`src/rtl/booth_mac_acc.sv`:
```
// Operand-issue and product-accumulate stage around a combinational Booth multiplier.
// Pairs are registered onto the multiplier inputs, and products are summed into a guard-extended accumulator.
module booth_mac_acc #(
    parameter int LENGTH    = 32,
    parameter int ACC_GUARD = 8,
    parameter int CNT_W     = 8,
    parameter int SIGNED    = 1
) (
    input  logic                            clk,
    input  logic                            rst,
    input  logic                            in_vld,
    output logic                            in_rdy,
    input  logic [LENGTH-1:0]               in_a,
    input  logic [LENGTH-1:0]               in_b,
    input  logic                            in_last,
    output logic [LENGTH-1:0]               mul_a,
    output logic [LENGTH-1:0]               mul_b,
    input  logic [2*LENGTH-1:0]             mul_p,
    output logic                            out_vld,
    input  logic                            out_rdy,
    output logic [2*LENGTH+ACC_GUARD-1:0]   out_acc,
    output logic [CNT_W-1:0]                out_cnt,
    output logic                            out_ovf
);

    localparam int PROD_W = 2 * LENGTH;
    localparam int ACC_W  = PROD_W + ACC_GUARD;
    localparam logic SIGN_EXT = (SIGNED != 0);

    logic               s1_vld;
    logic               s1_last;
    logic [ACC_W-1:0]   acc;
    logic [CNT_W-1:0]   cnt;
    logic               ovf;

    logic               s1_adv;
    logic               in_hs;
    logic               acc_en;
    logic               load_out;
    logic [ACC_W-1:0]   ext_p;
    logic [ACC_W-1:0]   sum;
    logic               carry;
    logic [CNT_W-1:0]   cnt_n;
    logic               cnt_sat;
    logic               add_ovf;
    logic               ovf_n;

    // Only a last pair that would overwrite an unconsumed result has to wait.
    assign s1_adv   = !(s1_vld && s1_last && out_vld && !out_rdy);
    assign in_rdy   = !s1_vld || s1_adv;
    assign in_hs    = in_vld && in_rdy;
    assign acc_en   = s1_vld && s1_adv;
    assign load_out = acc_en && s1_last;

    always_comb begin
        // NOTE: every signal gets a value before any branch, so no latch is inferred.
        ext_p   = {{ACC_GUARD{1'b0}}, mul_p};
        add_ovf = 1'b0;
        if (SIGN_EXT) begin
            ext_p = {{ACC_GUARD{mul_p[PROD_W-1]}}, mul_p};
        end
        {carry, sum} = {1'b0, acc} + {1'b0, ext_p};
        cnt_sat = &cnt;
        cnt_n   = cnt_sat ? cnt : cnt + CNT_W'(1);
        if (SIGN_EXT) begin
            add_ovf = (acc[ACC_W-1] == ext_p[ACC_W-1]) && (sum[ACC_W-1] != acc[ACC_W-1]);
        end else begin
            add_ovf = carry;
        end
        ovf_n = ovf || add_ovf || cnt_sat;
    end

    always_ff @(posedge clk or posedge rst) begin
        if (rst) begin
            s1_vld  <= 1'b0;
            s1_last <= 1'b0;
            mul_a   <= '0;
            mul_b   <= '0;
        end else if (s1_adv) begin
            // NOTE: non-blocking assignments keep register updates order-independent.
            s1_vld <= in_hs;
            if (in_hs) begin
                mul_a   <= in_a;
                mul_b   <= in_b;
                s1_last <= in_last;
            end
        end
    end

    always_ff @(posedge clk or posedge rst) begin
        if (rst) begin
            acc <= '0;
            cnt <= '0;
            ovf <= 1'b0;
        end else if (acc_en) begin
            if (s1_last) begin
                acc <= '0;
                cnt <= '0;
                ovf <= 1'b0;
            end else begin
                acc <= sum;
                cnt <= cnt_n;
                ovf <= ovf_n;
            end
        end
    end

    // A new result loads in the same edge that the old one drains, so there is no bubble.
    always_ff @(posedge clk or posedge rst) begin
        if (rst) begin
            out_vld <= 1'b0;
            out_acc <= '0;
            out_cnt <= '0;
            out_ovf <= 1'b0;
        end else if (load_out) begin
            out_vld <= 1'b1;
            out_acc <= sum;
            out_cnt <= cnt_n;
            out_ovf <= ovf_n;
        end else if (out_rdy) begin
            out_vld <= 1'b0;
        end
    end

endmodule

```
`config.mk`:
```
export PLATFORM = asap7
export DESIGN_NAME = booth_mac_acc
export DESIGN_NICKNAME = d
export VERILOG_FILES = /design/src/rtl/booth_mac_acc.sv
export SDC_FILE = /design/constraint.sdc
export NUM_CORES = 1
export LEC_CHECK = 0
export BUFFER_PORTS_ARGS = -buffer_cell BUFx4_ASAP7_75t_R
export CORE_ASPECT_RATIO = 2
export CORE_MARGIN = 2
export CORE_UTILIZATION = 25
export CORNER = WC
export DETAILED_ROUTE_END_ITERATION = 12
export PLACE_DENSITY = 0.47
export SYNTH_ARGS = -nofsm -noshare
export SYNTH_HDL_FRONTEND = slang
export SYNTH_SLANG_ARGS = --single-unit
```
`constraint.sdc`:
```
# times in ps, capacitances in fF
create_clock -name clk -period 1695 [get_ports clk]
set_input_delay 169.5 -clock clk [delete_from_list [all_inputs] [get_ports clk]]
set_output_delay 169.5 -clock clk [all_outputs]
set_load 1 [all_outputs]
```
Word-level counts from Yosys, hierarchy flattened
Index checks and enable logic that the tools add are counted.
- logic and storage cells: 38
- flip-flop bits (word level): 229
- add/subtract/negate cells: 2
- reductions and logical operators: 16
- eq/ne operators: 2
- multiplexer cells: 6
- bitwise operators: 1
- operators by type and width (cell ; count):
    72-bit adder ; 1
    72-bit 2-to-1 mux ; 1
    8-bit 2-to-1 mux ; 2
    8-bit by 1-bit adder with 8-bit output, second input constant ; 1
    8-bit AND reduction ; 1
    1-bit logical AND ; 7
    1-bit zero test ; 3
    1-bit logical OR ; 3
    1-bit 2-to-1 mux ; 3
    2-bit AND reduction ; 1
    2-bit nonzero test ; 1
    1-bit == test ; 1
    1-bit inequality test ; 1
    1-bit NOT ; 1

Depth between registers and ports, before layout
Gate-level depths: netlist of run 1.
- depth in word-level cells: 7
- depth in mapped cells: 14

Worst setup path after synthesis of run 1
No wires, ideal clock.
- path kind: input -> register
- start: in mul_p[0]
- end: reg acc[62]
- data arrival time: 691.6 ps
- path slack: 969.0 ps
- stages on the path: 12
- data required time: 1660.6 ps
- buffers on the path: 0
- path through: AND2x2 > FAx1 > MAJx2 > OAI21x1 > AO21x2 > AO22x1 > AO21x2 > AO21x1 > AO21x1 > AO221x1 > XOR2x2 > AO31x2
- word-level cells in the longest chain between the ends: 2
- ends and longest elaborated chain (item ; line ; text):
    start: declaration ; 18 ; input logic [2*LENGTH-1:0] mul_p,
    72-bit adder ; 62 ; {carry, sum} = {1'b0, acc} + {1'b0, ext_p};
    72-bit 2-to-1 mux ; 96 ; if (s1_last) begin
    end signal: assignment ; 101 ; acc <= sum;
    end: declaration ; 32 ; logic [ACC_W-1:0] acc;
Every way passes these cells.
A chain may end at the register's enable or synchronous reset.

Worst setup path in the final report of run 1
- start: reg acc[0]
- end: reg acc[62]
- word-level cells in the longest chain between the ends: 2
- ends and longest elaborated chain (item ; line):
    72-bit adder ; 62
    72-bit 2-to-1 mux ; 96
Every way passes these cells.

==> flow_summary_export.csv, run 1 <==
group,metric,value,unit
flow_run,maxCapViolations,0,
yosys,yosysUniqueCellTypes,42,
placement,io_buffers,279,
die,ios,280,
yosys,synth.most_common_cell,"INVx1",
drt,drtIter0Drc,327,
cts,cts_num_sinks,229,
drt,vias,17400,
grt,grt-ovfl-total,0,
cts,cts_max_level,1,
cts,cts.clk_slew.worst_paths,22,ps
die,start_util,25.3,%
sta,timing.final.crit_period,767,ps
drt,drcViolationCount,0,
setup_path,worstSetupPathType,"reg -> reg",
sta,hold_viol,0,
cts,cts_inserted_buffers,15,
sta,slew_violations,0,
layout,area_growth,22.1,%
die,rows,158,
sta,worst_slew_pin_slew,282,ps
sta,finClkSkew,9.61,ps
layout,antenna_cells,0,
power_and_ir_drop,switching_share,37.9,%
power_and_ir_drop,p_leak,2.94,µW
drt,route.final.wire_length,7240,µm
power_and_ir_drop,pwr-share-comb,57.5,%
sta,post-route-period-util,45.2,%
yosys,synthCells,1736,
drt,routed-wl-m3,3750,µm
power_and_ir_drop,seq_power_share,26.4,%
cts,cts_resized,0,
grt,grt_usage,7.07,%
layout,finish.utilization,30.9,%
placement,place_congestion,0.575,
drt,wl_m2,2420,µm
setup_path,crit_slowest_cell,"DFFASRHQNx1",
setup_path,start_kind,"flip-flop",
setup_path,path_cells,"INVx1 -> AND2x2 -> FAx1 -> MAJx2 -> OAI21x1 -> AO21x2 -> AO22x1 -> AO21x2 -> AO21x1 -> AO21x1 -> AO221x1 -> XOR2x2 -> AO31x2",
yosys,avgSynthCellArea,0.133,µm²
yosys,async_flop_share,100,%
cts,max-clock-path-buffers,3,
die,core-area,915,µm²
yosys,yosys-top-cells-area,"DFFASRHQNx1 38%, AO21x1 8.4%, XNOR2x2 7.9%",
layout,nFillCells,4324,
grt,grt_pass1_wl,10400,µm
yosys,yosys_warnings,1,
drt,drt-pass1-iter-count,4,
sta,max_freq,1300,MHz
sta,hold_slack,84.7,ps
sta,slew_headroom,11.9,%
layout,nets,2332,
power_and_ir_drop,irDropWorstVdd,1.46,mV
yosys,synth_area,231,µm²
cts,cts-root-buf,"BUFx16f",
sta,finalSetupTns,0,ps
setup_path,worst_path_largest_cell_delay,106,ps
yosys,ys_ff_latch,229,
setup_path,cp_data_required_time,1769,ps
yosys,yosysSeqAreaShare,37.5,%
status,status,"finished, final reports clean",
power_and_ir_drop,netSwitchingPower,294,µW
drt,wl_per_cell,2.87,µm
yosys,synthFlopType,"DFFASRHQNx1",
placement,hpwl,5770,µm
drt,viasPerCell,6.90,
setup_path,worstSetupEndpointType,"flip-flop",
drt,ant_nets,0,
power_and_ir_drop,powerDensity,2750,mW/mm²
cts,cts_tree,"done",
die,die_area,0.00120,mm²
worst_hold_path,hp-class,"reg -> reg",
grt,grt_max_degree,69,
sta,setup_violations,0,
power_and_ir_drop,clkPwrFrac,16.0,%
grt,grt_pass1_vias,16400,
die,chipWidth,25.5,µm
layout,drive_above_1_share,39.2,%
sta,grt_setup_unrepaired,"false",
drt,route.m4.wl,786,µm
die,die_y,47.0,µm
yosys,synth_common_cells,"259 x INVx1, 229 x DFFASRHQNx1, 223 x AO21x1",
yosys,synth_top_area_share,37.5,%
setup_path,crit_path_max_fanout,5,
cts,postCtsSetupBuffers,0,
cts,postCtsHoldBufs,0,
yosys,synth_top_cell_by_area,"DFFASRHQNx1",
power_and_ir_drop,intPower,480,µW
setup_path,cp_data_arrival_time,840,ps
cts,clock_latency,106,ps
-- cells in the final DEF, fill, tap and decap left out, types with 34 or more instances in the layout --
cell type	netlist	final
AND2x2	178	178
AND3x1	52	52
AO21x1	223	223
AOI21x1	37	37
BUFx4	0	279
DFFASRHQNx1	229	229
INVx1	259	258
MAJx2	37	37
NAND2x1	46	46
NOR2x1	70	70
OA211x2	36	36
OA21x2	107	107
OAI22x1	51	51
OR2x2	34	34
TIEHIx1	1	229
XNOR2x2	114	114
-- metrics by stage --
stage / setup slack (ps) / total power [µW] / cell area (µm²) / std cells
6_report: 928 / 777 / 283 / 2523
2_1_floorplan: 416 / 550 / 241 / 1964
3_3_place_gp: 861 / 658 / 275 / 2497
3_5_place_dp: 853 / 658 / 275 / 2497
4_1_cts: 925 / 786 / 283 / 2523
5_1_grt: 903 / 811 / 283 / 2523
-- layout make-up --
class / count / area, µm² / share of cell area [%]
Clock buffer: 21 / 7.04 / 2.49
Clock inverter: 5 / 0.802 / 0.284
Inverter: 259 / 11.4 / 4.02
Multi-Input combinational cell: 1170 / 127 / 45.1
Sequential cell: 229 / 86.8 / 30.7
Tap cell: 316 / 9.21 / 3.26
Tie cell: 229 / 10.0 / 3.54
Timing Repair Buffer: 294 / 29.9 / 10.6
-- cell families after synthesis --
family / share of synthesized area, %
buf+inv: 7.39
flops: 37.5
other cells: 0.0189
fa+ha+maj: 2.19
compound gates: 25.6
xor+xnor: 9.87
simple gates: 17.4
-- routing by layer --
| layer | up-vias | share of wire (%) | GRT usage, % |
|---|---|---|---|
| M1 | 6494 | - | - |
| M2 | 9921 | 33 | 13.4 |
| M3 | 855 | 52 | 15.5 |
| M4 | 129 | 11 | 3.32 |
| M5 | 0 | 3.8 | 1.95 |
| M6 | 0 | 0 | 0 |
| M7 | - | 0 | 0 |
-- state kept, by name (all words and copies together), names as in the netlist, 8 cells and up --
register	count
acc	72
out_acc	72
mul_a	32
mul_b	32
cnt	8
out_cnt	8
-- power by group through the flow --
stage | sequential (µW) | combinational, µW | clock, µW
after floorplan | 201 | 349 | 0
after global placement | 208 | 450 | 0
after detailed placement | 208 | 450 | 0
after CTS | 206 | 453 | 128
after global routing | 208 | 472 | 131
final | 205 | 447 | 125
-- path summary, 6_finish.rpt --
path	start	to	slack, ps	cells after the start
setup / recovery	acc[0]	acc[62]	928	13
setup reg to reg	acc[0]	acc[62]	928	13
max in group asynchronous	rst	mul_b[11]	1201	4
hold / removal	out_cnt[2]	out_cnt[2]	85	1
hold reg to reg	out_cnt[2]	out_cnt[2]	85	1
min in group asynchronous	rst	mul_b[5]	111	2
-- worst max-delay path: cells and delay by family, from the launching register on --
family	cells	cell delay (ps)
AO/OA/AOI/OAI	8	395
flip-flops	1	106
adder cells (fa/ha/maj)	2	105
XOR/XNOR	1	56
AND/OR/NAND/NOR	1	39
buffers and inverters	1	30
(Power assumes the default switching activity.)
==> run 2, diff against run 1 <==
==> constraint.sdc (replaced) <==
# times in ps, capacitances in fF
create_clock -name clk -period 720 [get_ports clk]
set_input_delay 72 -clock clk [delete_from_list [all_inputs] [get_ports clk]]
set_output_delay 72 -clock clk [all_outputs]
set_load 1 [all_outputs]
==> run 2 against run 1 <==
Against the previous run: clock skew rose by 0.56 ps; critical endpoint is now acc[65]; critical path type unchanged; core utilization rose by 0.26 points; first-iteration DRC count fell by 23%; critical path depth fell by 2; hold slack got worse by 75 ps; wire length rose by 0.64%.
==> flow_summary_export.csv, run 2 (synthesis results as in run 1) <==
group,metric,value,unit
placement,dpl_cell_area,277,µm²
drt,drt-pass1-iter-count,4,
placement,place_ws,19.2,ps
setup_path,cp_data_arrival_time,766,ps
layout,antenna_cells,0,
die,rows,158,
die,start_util,25.3,%
layout,area_growth,23.1,%
layout,final_common_cell,"BUFx4",
cts,postCtsHoldBufs,0,
sta,hold_slack,10.1,ps
layout,nets,2358,
grt,grt_busiest_layer,"M3",
cts,cts_inserted_buffers,15,
sta,timing.final.crit_period,695,ps
setup_path,crit_path_max_fanout,4,
drt,drtIter0Drc,252,
drt,vias,17400,
cts,cts.clk_slew.worst_paths,26,ps
sta,hold_viol,0,
setup_path,reg2regPathDepth,11,
layout,top_regs,"acc: 72 flops, out_acc: 72 flops",
placement,io_buffers,279,
sta,worst_slew_pin_slew,241,ps
grt,grt_pass1_vias,16500,
cts,cts_max_level,1,
grt,m2_usage,13.5,%
status,status,"finished, final reports clean",
grt,grtUsagem3,15.7,%
drt,wl_per_cell,2.86,µm
sta,max_freq,1440,MHz
layout,drive_above_1_share,39.9,%
drt,drcViolationCount,0,
cts,max-clock-path-buffers,3,
worst_hold_path,hold_path_depth,2,
setup_path,cp_common_cell,"AO21x1",
flow_run,maxCapViolations,0,
grt,grt.m4_usage,3.37,%
setup_path,crit_slowest_cell,"DFFASRHQNx1",
die,chipWidth,25.5,µm
placement,hpwl,5860,µm
setup_path,worstSetupPathType,"reg -> reg",
die,core-area,915,µm²
cts,cts_tree,"done",
setup_path,cp_data_required_time,791,ps
sta,finalSetupTns,0,ps
setup_path,worstSetupEndpointType,"flip-flop",
setup_path,worst_path_largest_cell_delay,96,ps
power_and_ir_drop,p_leak,2.98,µW
sta,post-route-period-util,96.5,%
cts,cts_num_sinks,229,
grt,grt_pass1_wl,10500,µm
sta,slew_headroom,24.6,%
grt,grt-ovfl-total,0,
power_and_ir_drop,irDropWorstVdd,2.82,mV
drt,ant_nets,0,
drt,route.final.wire_length,7280,µm
sta,slew_violations,0,
sta,grt_setup_unrepaired,"false",
layout,nFillCells,4320,
die,die_y,47.0,µm
grt,grt_usage,7.09,%
drt,viasPerCell,6.85,
worst_hold_path,hp-class,"in -> reg",
die,ios,280,
grt,grt_max_degree,70,
cts,cts-root-buf,"BUFx16f",
layout,most-common-layout-cells,"279 x BUFx4, 258 x INVx1, 229 x DFFASRHQNx1, 229 x TIEHIx1, 222 x AO21x1",
sta,finClkSkew,10.2,ps
sta,setup_violations,0,
placement,place_congestion,0.571,
die,die_area,0.00120,mm²
setup_path,start_kind,"flip-flop",
layout,design_area,285,µm²
setup_path,path_cells,"BUFx2 -> OA222x2 -> OR4x1 -> AO21x1 -> OA221x2 -> OAI21x1 -> AO211x2 -> AO21x1 -> AO21x1 -> AND4x1 -> OR3x1",
power_and_ir_drop,powerDensity,6450,mW/mm²
cts,clock_latency,105,ps
sta,final.setup.worst_slack,25.4,ps
==> run 2: cell types whose count changed in the layout (fill, tap and decap cells not counted), moves of 2 or more <==
cell and delta:
BUFx6f +3, BUFx5 +2, CKINVDCx5p33 +2, BUFx8 +3, BUFx2 +19
==> run 2: routing by layer <==
| layer | up-vias | wire [µm] |
|---|---|---|
| M1 | 6543 | - |
| M2 | 9945 | 2480 |
| M3 | 819 | 3800 |
| M4 | 138 | 775 |
| M5 | 0 | 230 |
| M6 | 0 | 0 |
| M7 | - | 0 |
==> run 2: path summary, 6_finish.rpt <==
path | from | endpoint | slack [ps]
hold / removal | in_b[8] | mul_b[8] | 10
hold reg to reg | out_cnt[2] | out_cnt[2] | 84
setup / recovery | acc[0] | acc[65] | 25
max in group asynchronous | rst | out_acc[9] | 497
setup reg to reg | acc[0] | acc[65] | 25
min in group asynchronous | rst | mul_a[26] | 11
==> run 2: metrics by stage <==
step / total power, µW / util [%] / std cells
5_1_grt: 1920 / 31.2 / 2547
3_3_place_gp: 1560 / 30.3 / 2522
6_report: 1840 / 31.2 / 2547
4_1_cts: 1860 / 31.1 / 2546
2_1_floorplan: 1290 / - / 1964
3_5_place_dp: 1560 / 30.3 / 2522
==> run 2: worst max-delay path, delay by kind of cell (launching register included) <==
family | cells | cell delay, ps
AND/OR/NAND/NOR | 3 | 140
AO/OA/AOI/OAI | 7 | 377
flip-flops | 1 | 96
buffers and inverters | 1 | 45
==> run 2: power by group <==
group          internal, µW  switching, µW  total, µW
Sequential              408           67.2        476
Combinational           552            516       1070
Clock                   178            114        292
Total                  1140            697       1840
==> run 2: repair_timing <==
action,CTS,global route
endpoints found under the setup margin,0,5
gates resized for setup,0,1
setup buffers,0,1
==> run 2: area by class of cell <==
type                            count  area, µm²  share of cell area [%]
Clock buffer                       21       7.22                    2.53
Tap cell                          316       9.21                    3.23
Sequential cell                   229       86.8                    30.5
Timing Repair Buffer              320       32.1                    11.3
Tie cell                          229       10.0                    3.52
Multi-Input combinational cell   1170        127                    44.7
Clock inverter                      3      0.744                   0.261
Inverter                          259       11.4                    4.00
==> run 3, diff against run 2 <==
--- a/config.mk
+++ b/config.mk
@@ -12,6 +12,7 @@
 export CORNER = WC
 export DETAILED_ROUTE_END_ITERATION = 12
 export PLACE_DENSITY = 0.47
+export RECOVER_POWER = 25
 export SYNTH_ARGS = -nofsm -noshare
 export SYNTH_HDL_FRONTEND = slang
 export SYNTH_SLANG_ARGS = --single-unit
==> run 3 against run 2 <==
Against the previous run: the run now ends with max-slew violations unresolved; count of clock-buffer cells in the layout did not move; critical endpoint unchanged; clock power hardly changed; power about the same; highest routed layer unchanged; via count about the same; combinational power barely moved.
==> flow_summary_export.csv, run 3 (synthesis results as in run 1) <==
group,metric,value,unit
power_and_ir_drop,powerDensity,6450,mW/mm²
layout,final_common_cell,"BUFx4",
drt,ant_nets,0,
layout,drive_above_1_share,39.9,%
sta,finClkSkew,10.2,ps
die,core-area,915,µm²
sta,slew_headroom,-57.8,%
status,violations,"max-slew violations",
drt,drtIter0Drc,252,
placement,io_buffers,279,
die,ios,280,
placement,place_ws,19.2,ps
setup_path,crit_path_max_fanout,4,
drt,drt-pass1-iter-count,4,
sta,setup_violations,0,
worst_hold_path,hold_path_depth,2,
placement,dp.cells,2522,
power_and_ir_drop,p_leak,2.98,µW
layout,final_cells,2547,
drt,vias,17400,
sta,timing.final.crit_period,695,ps
die,chipWidth,25.5,µm
cts,cts_num_sinks,229,
flow_run,maxCapViolations,0,
die,die_area,0.00120,mm²
cts,postCtsHoldBufs,0,
cts,cts_max_level,1,
setup_path,cp_data_required_time,791,ps
sta,hold_viol,0,
die,die_y,47.0,µm
drt,wl_per_cell,2.86,µm
grt,grt_max_degree,70,
die,start_util,25.3,%
grt,grt_usage,7.09,%
cts,cts.clk_slew.worst_paths,26,ps
cts,cts-root-buf,"BUFx16f",
sta,post-route-period-util,96.5,%
cts,cts_inserted_buffers,15,
sta,grt_setup_unrepaired,"false",
grt,grt_pass1_vias,16500,
layout,antenna_cells,0,
setup_path,worstSetupEndpointType,"flip-flop",
layout,most-common-layout-cells,"279 x BUFx4, 258 x INVx1, 229 x DFFASRHQNx1, 229 x TIEHIx1, 222 x AO21x1",
sta,worst_slew_pin_slew,505,ps
sta,final.setup.worst_slack,25.4,ps
die,rows,158,
sta,slew_violations,70,
sta,max_freq,1440,MHz
layout,top_regs,"acc: 72 flops, out_acc: 72 flops",
cts,max-clock-path-buffers,3,
drt,viasPerCell,6.85,
drt,route.m4.wl,774,µm
grt,grt_pass1_wl,10500,µm
cts,clock_latency,105,ps
power_and_ir_drop,irDropWorstVdd,2.82,mV
setup_path,start_kind,"flip-flop",
setup_path,worstSetupPathType,"reg -> reg",
grt,grt-ovfl-total,0,
layout,nets,2358,
placement,hpwl,5860,µm
setup_path,cp_data_arrival_time,766,ps
drt,drcViolationCount,0,
drt,route.final.wire_length,7280,µm
sta,finalSetupTns,0,ps
drt,routed-wl-m3,3800,µm
cts,cts_tree,"done",
setup_path,reg2regPathDepth,11,
worst_hold_path,hp-class,"in -> reg",
drt,wl_m2,2480,µm
layout,area_growth,23.1,%
status,status,"finished with violations",
placement,place_congestion,0.571,
## run 3: layout make-up
class	count	area (µm²)
tie	229	10.0
clock inverter	3	0.744
clock buffer	21	7.22
fill	4322	630
tap	316	9.21
sequential	229	86.8
multi-input combinational	1170	127
timing repair buffer	320	32.0
inverter	259	11.4
## run 3: critical path, cell delays in order (launching register included)
cell and delay (ps):
DFFASRHQNx1 96, BUFx2 45, OA222x2 48, OR4x1 63, AO21x1 48, OA221x2 68
OAI21x1 43, AO211x2 66, AO21x1 50, AO21x1 54, AND4x1 51, OR3x1 25
## run 3: routing by layer
metal  global-route usage, %  up-vias  share of wire, %
M1                         -     6543                 -
M2                      13.5     9950                34
M3                      15.7      817                52
M4                      3.37      138                11
M5                      1.64        0               3.2
M6                         0        0                 0
M7                         0        -                 0
## run 3: power by group
part | internal, µW | switching [µW]
logic | 552 | 516
clock network | 178 | 114
registers | 408 | 67.2
## run 3: path summary, 6_finish.rpt
check	from	to	slack (ps)
hold reg to reg	out_cnt[2]	out_cnt[2]	84
min in group asynchronous	rst	mul_a[26]	11
setup / recovery	acc[0]	acc[65]	25
max in group asynchronous	rst	acc[47]	371
hold / removal	in_b[8]	mul_b[8]	10
setup reg to reg	acc[0]	acc[65]	25
## run 3: per-stage QoR
stage	power, µW	area (µm²)	hold slack [ps]	util [%]
finish	1840	285	10.1	31.1
global route	1920	285	1.87	31.1
CTS	1860	285	1.92	31.1
detailed placement	1560	277	85.4	30.3
global placement	1560	277	84.8	30.3
floorplan	1290	241	80.7	-
## run 3: what timing repair did
action                     in CTS  in global routing
gates resized for setup         0                  1
setup endpoints to repair       0                  5
setup buffers                   0                  1
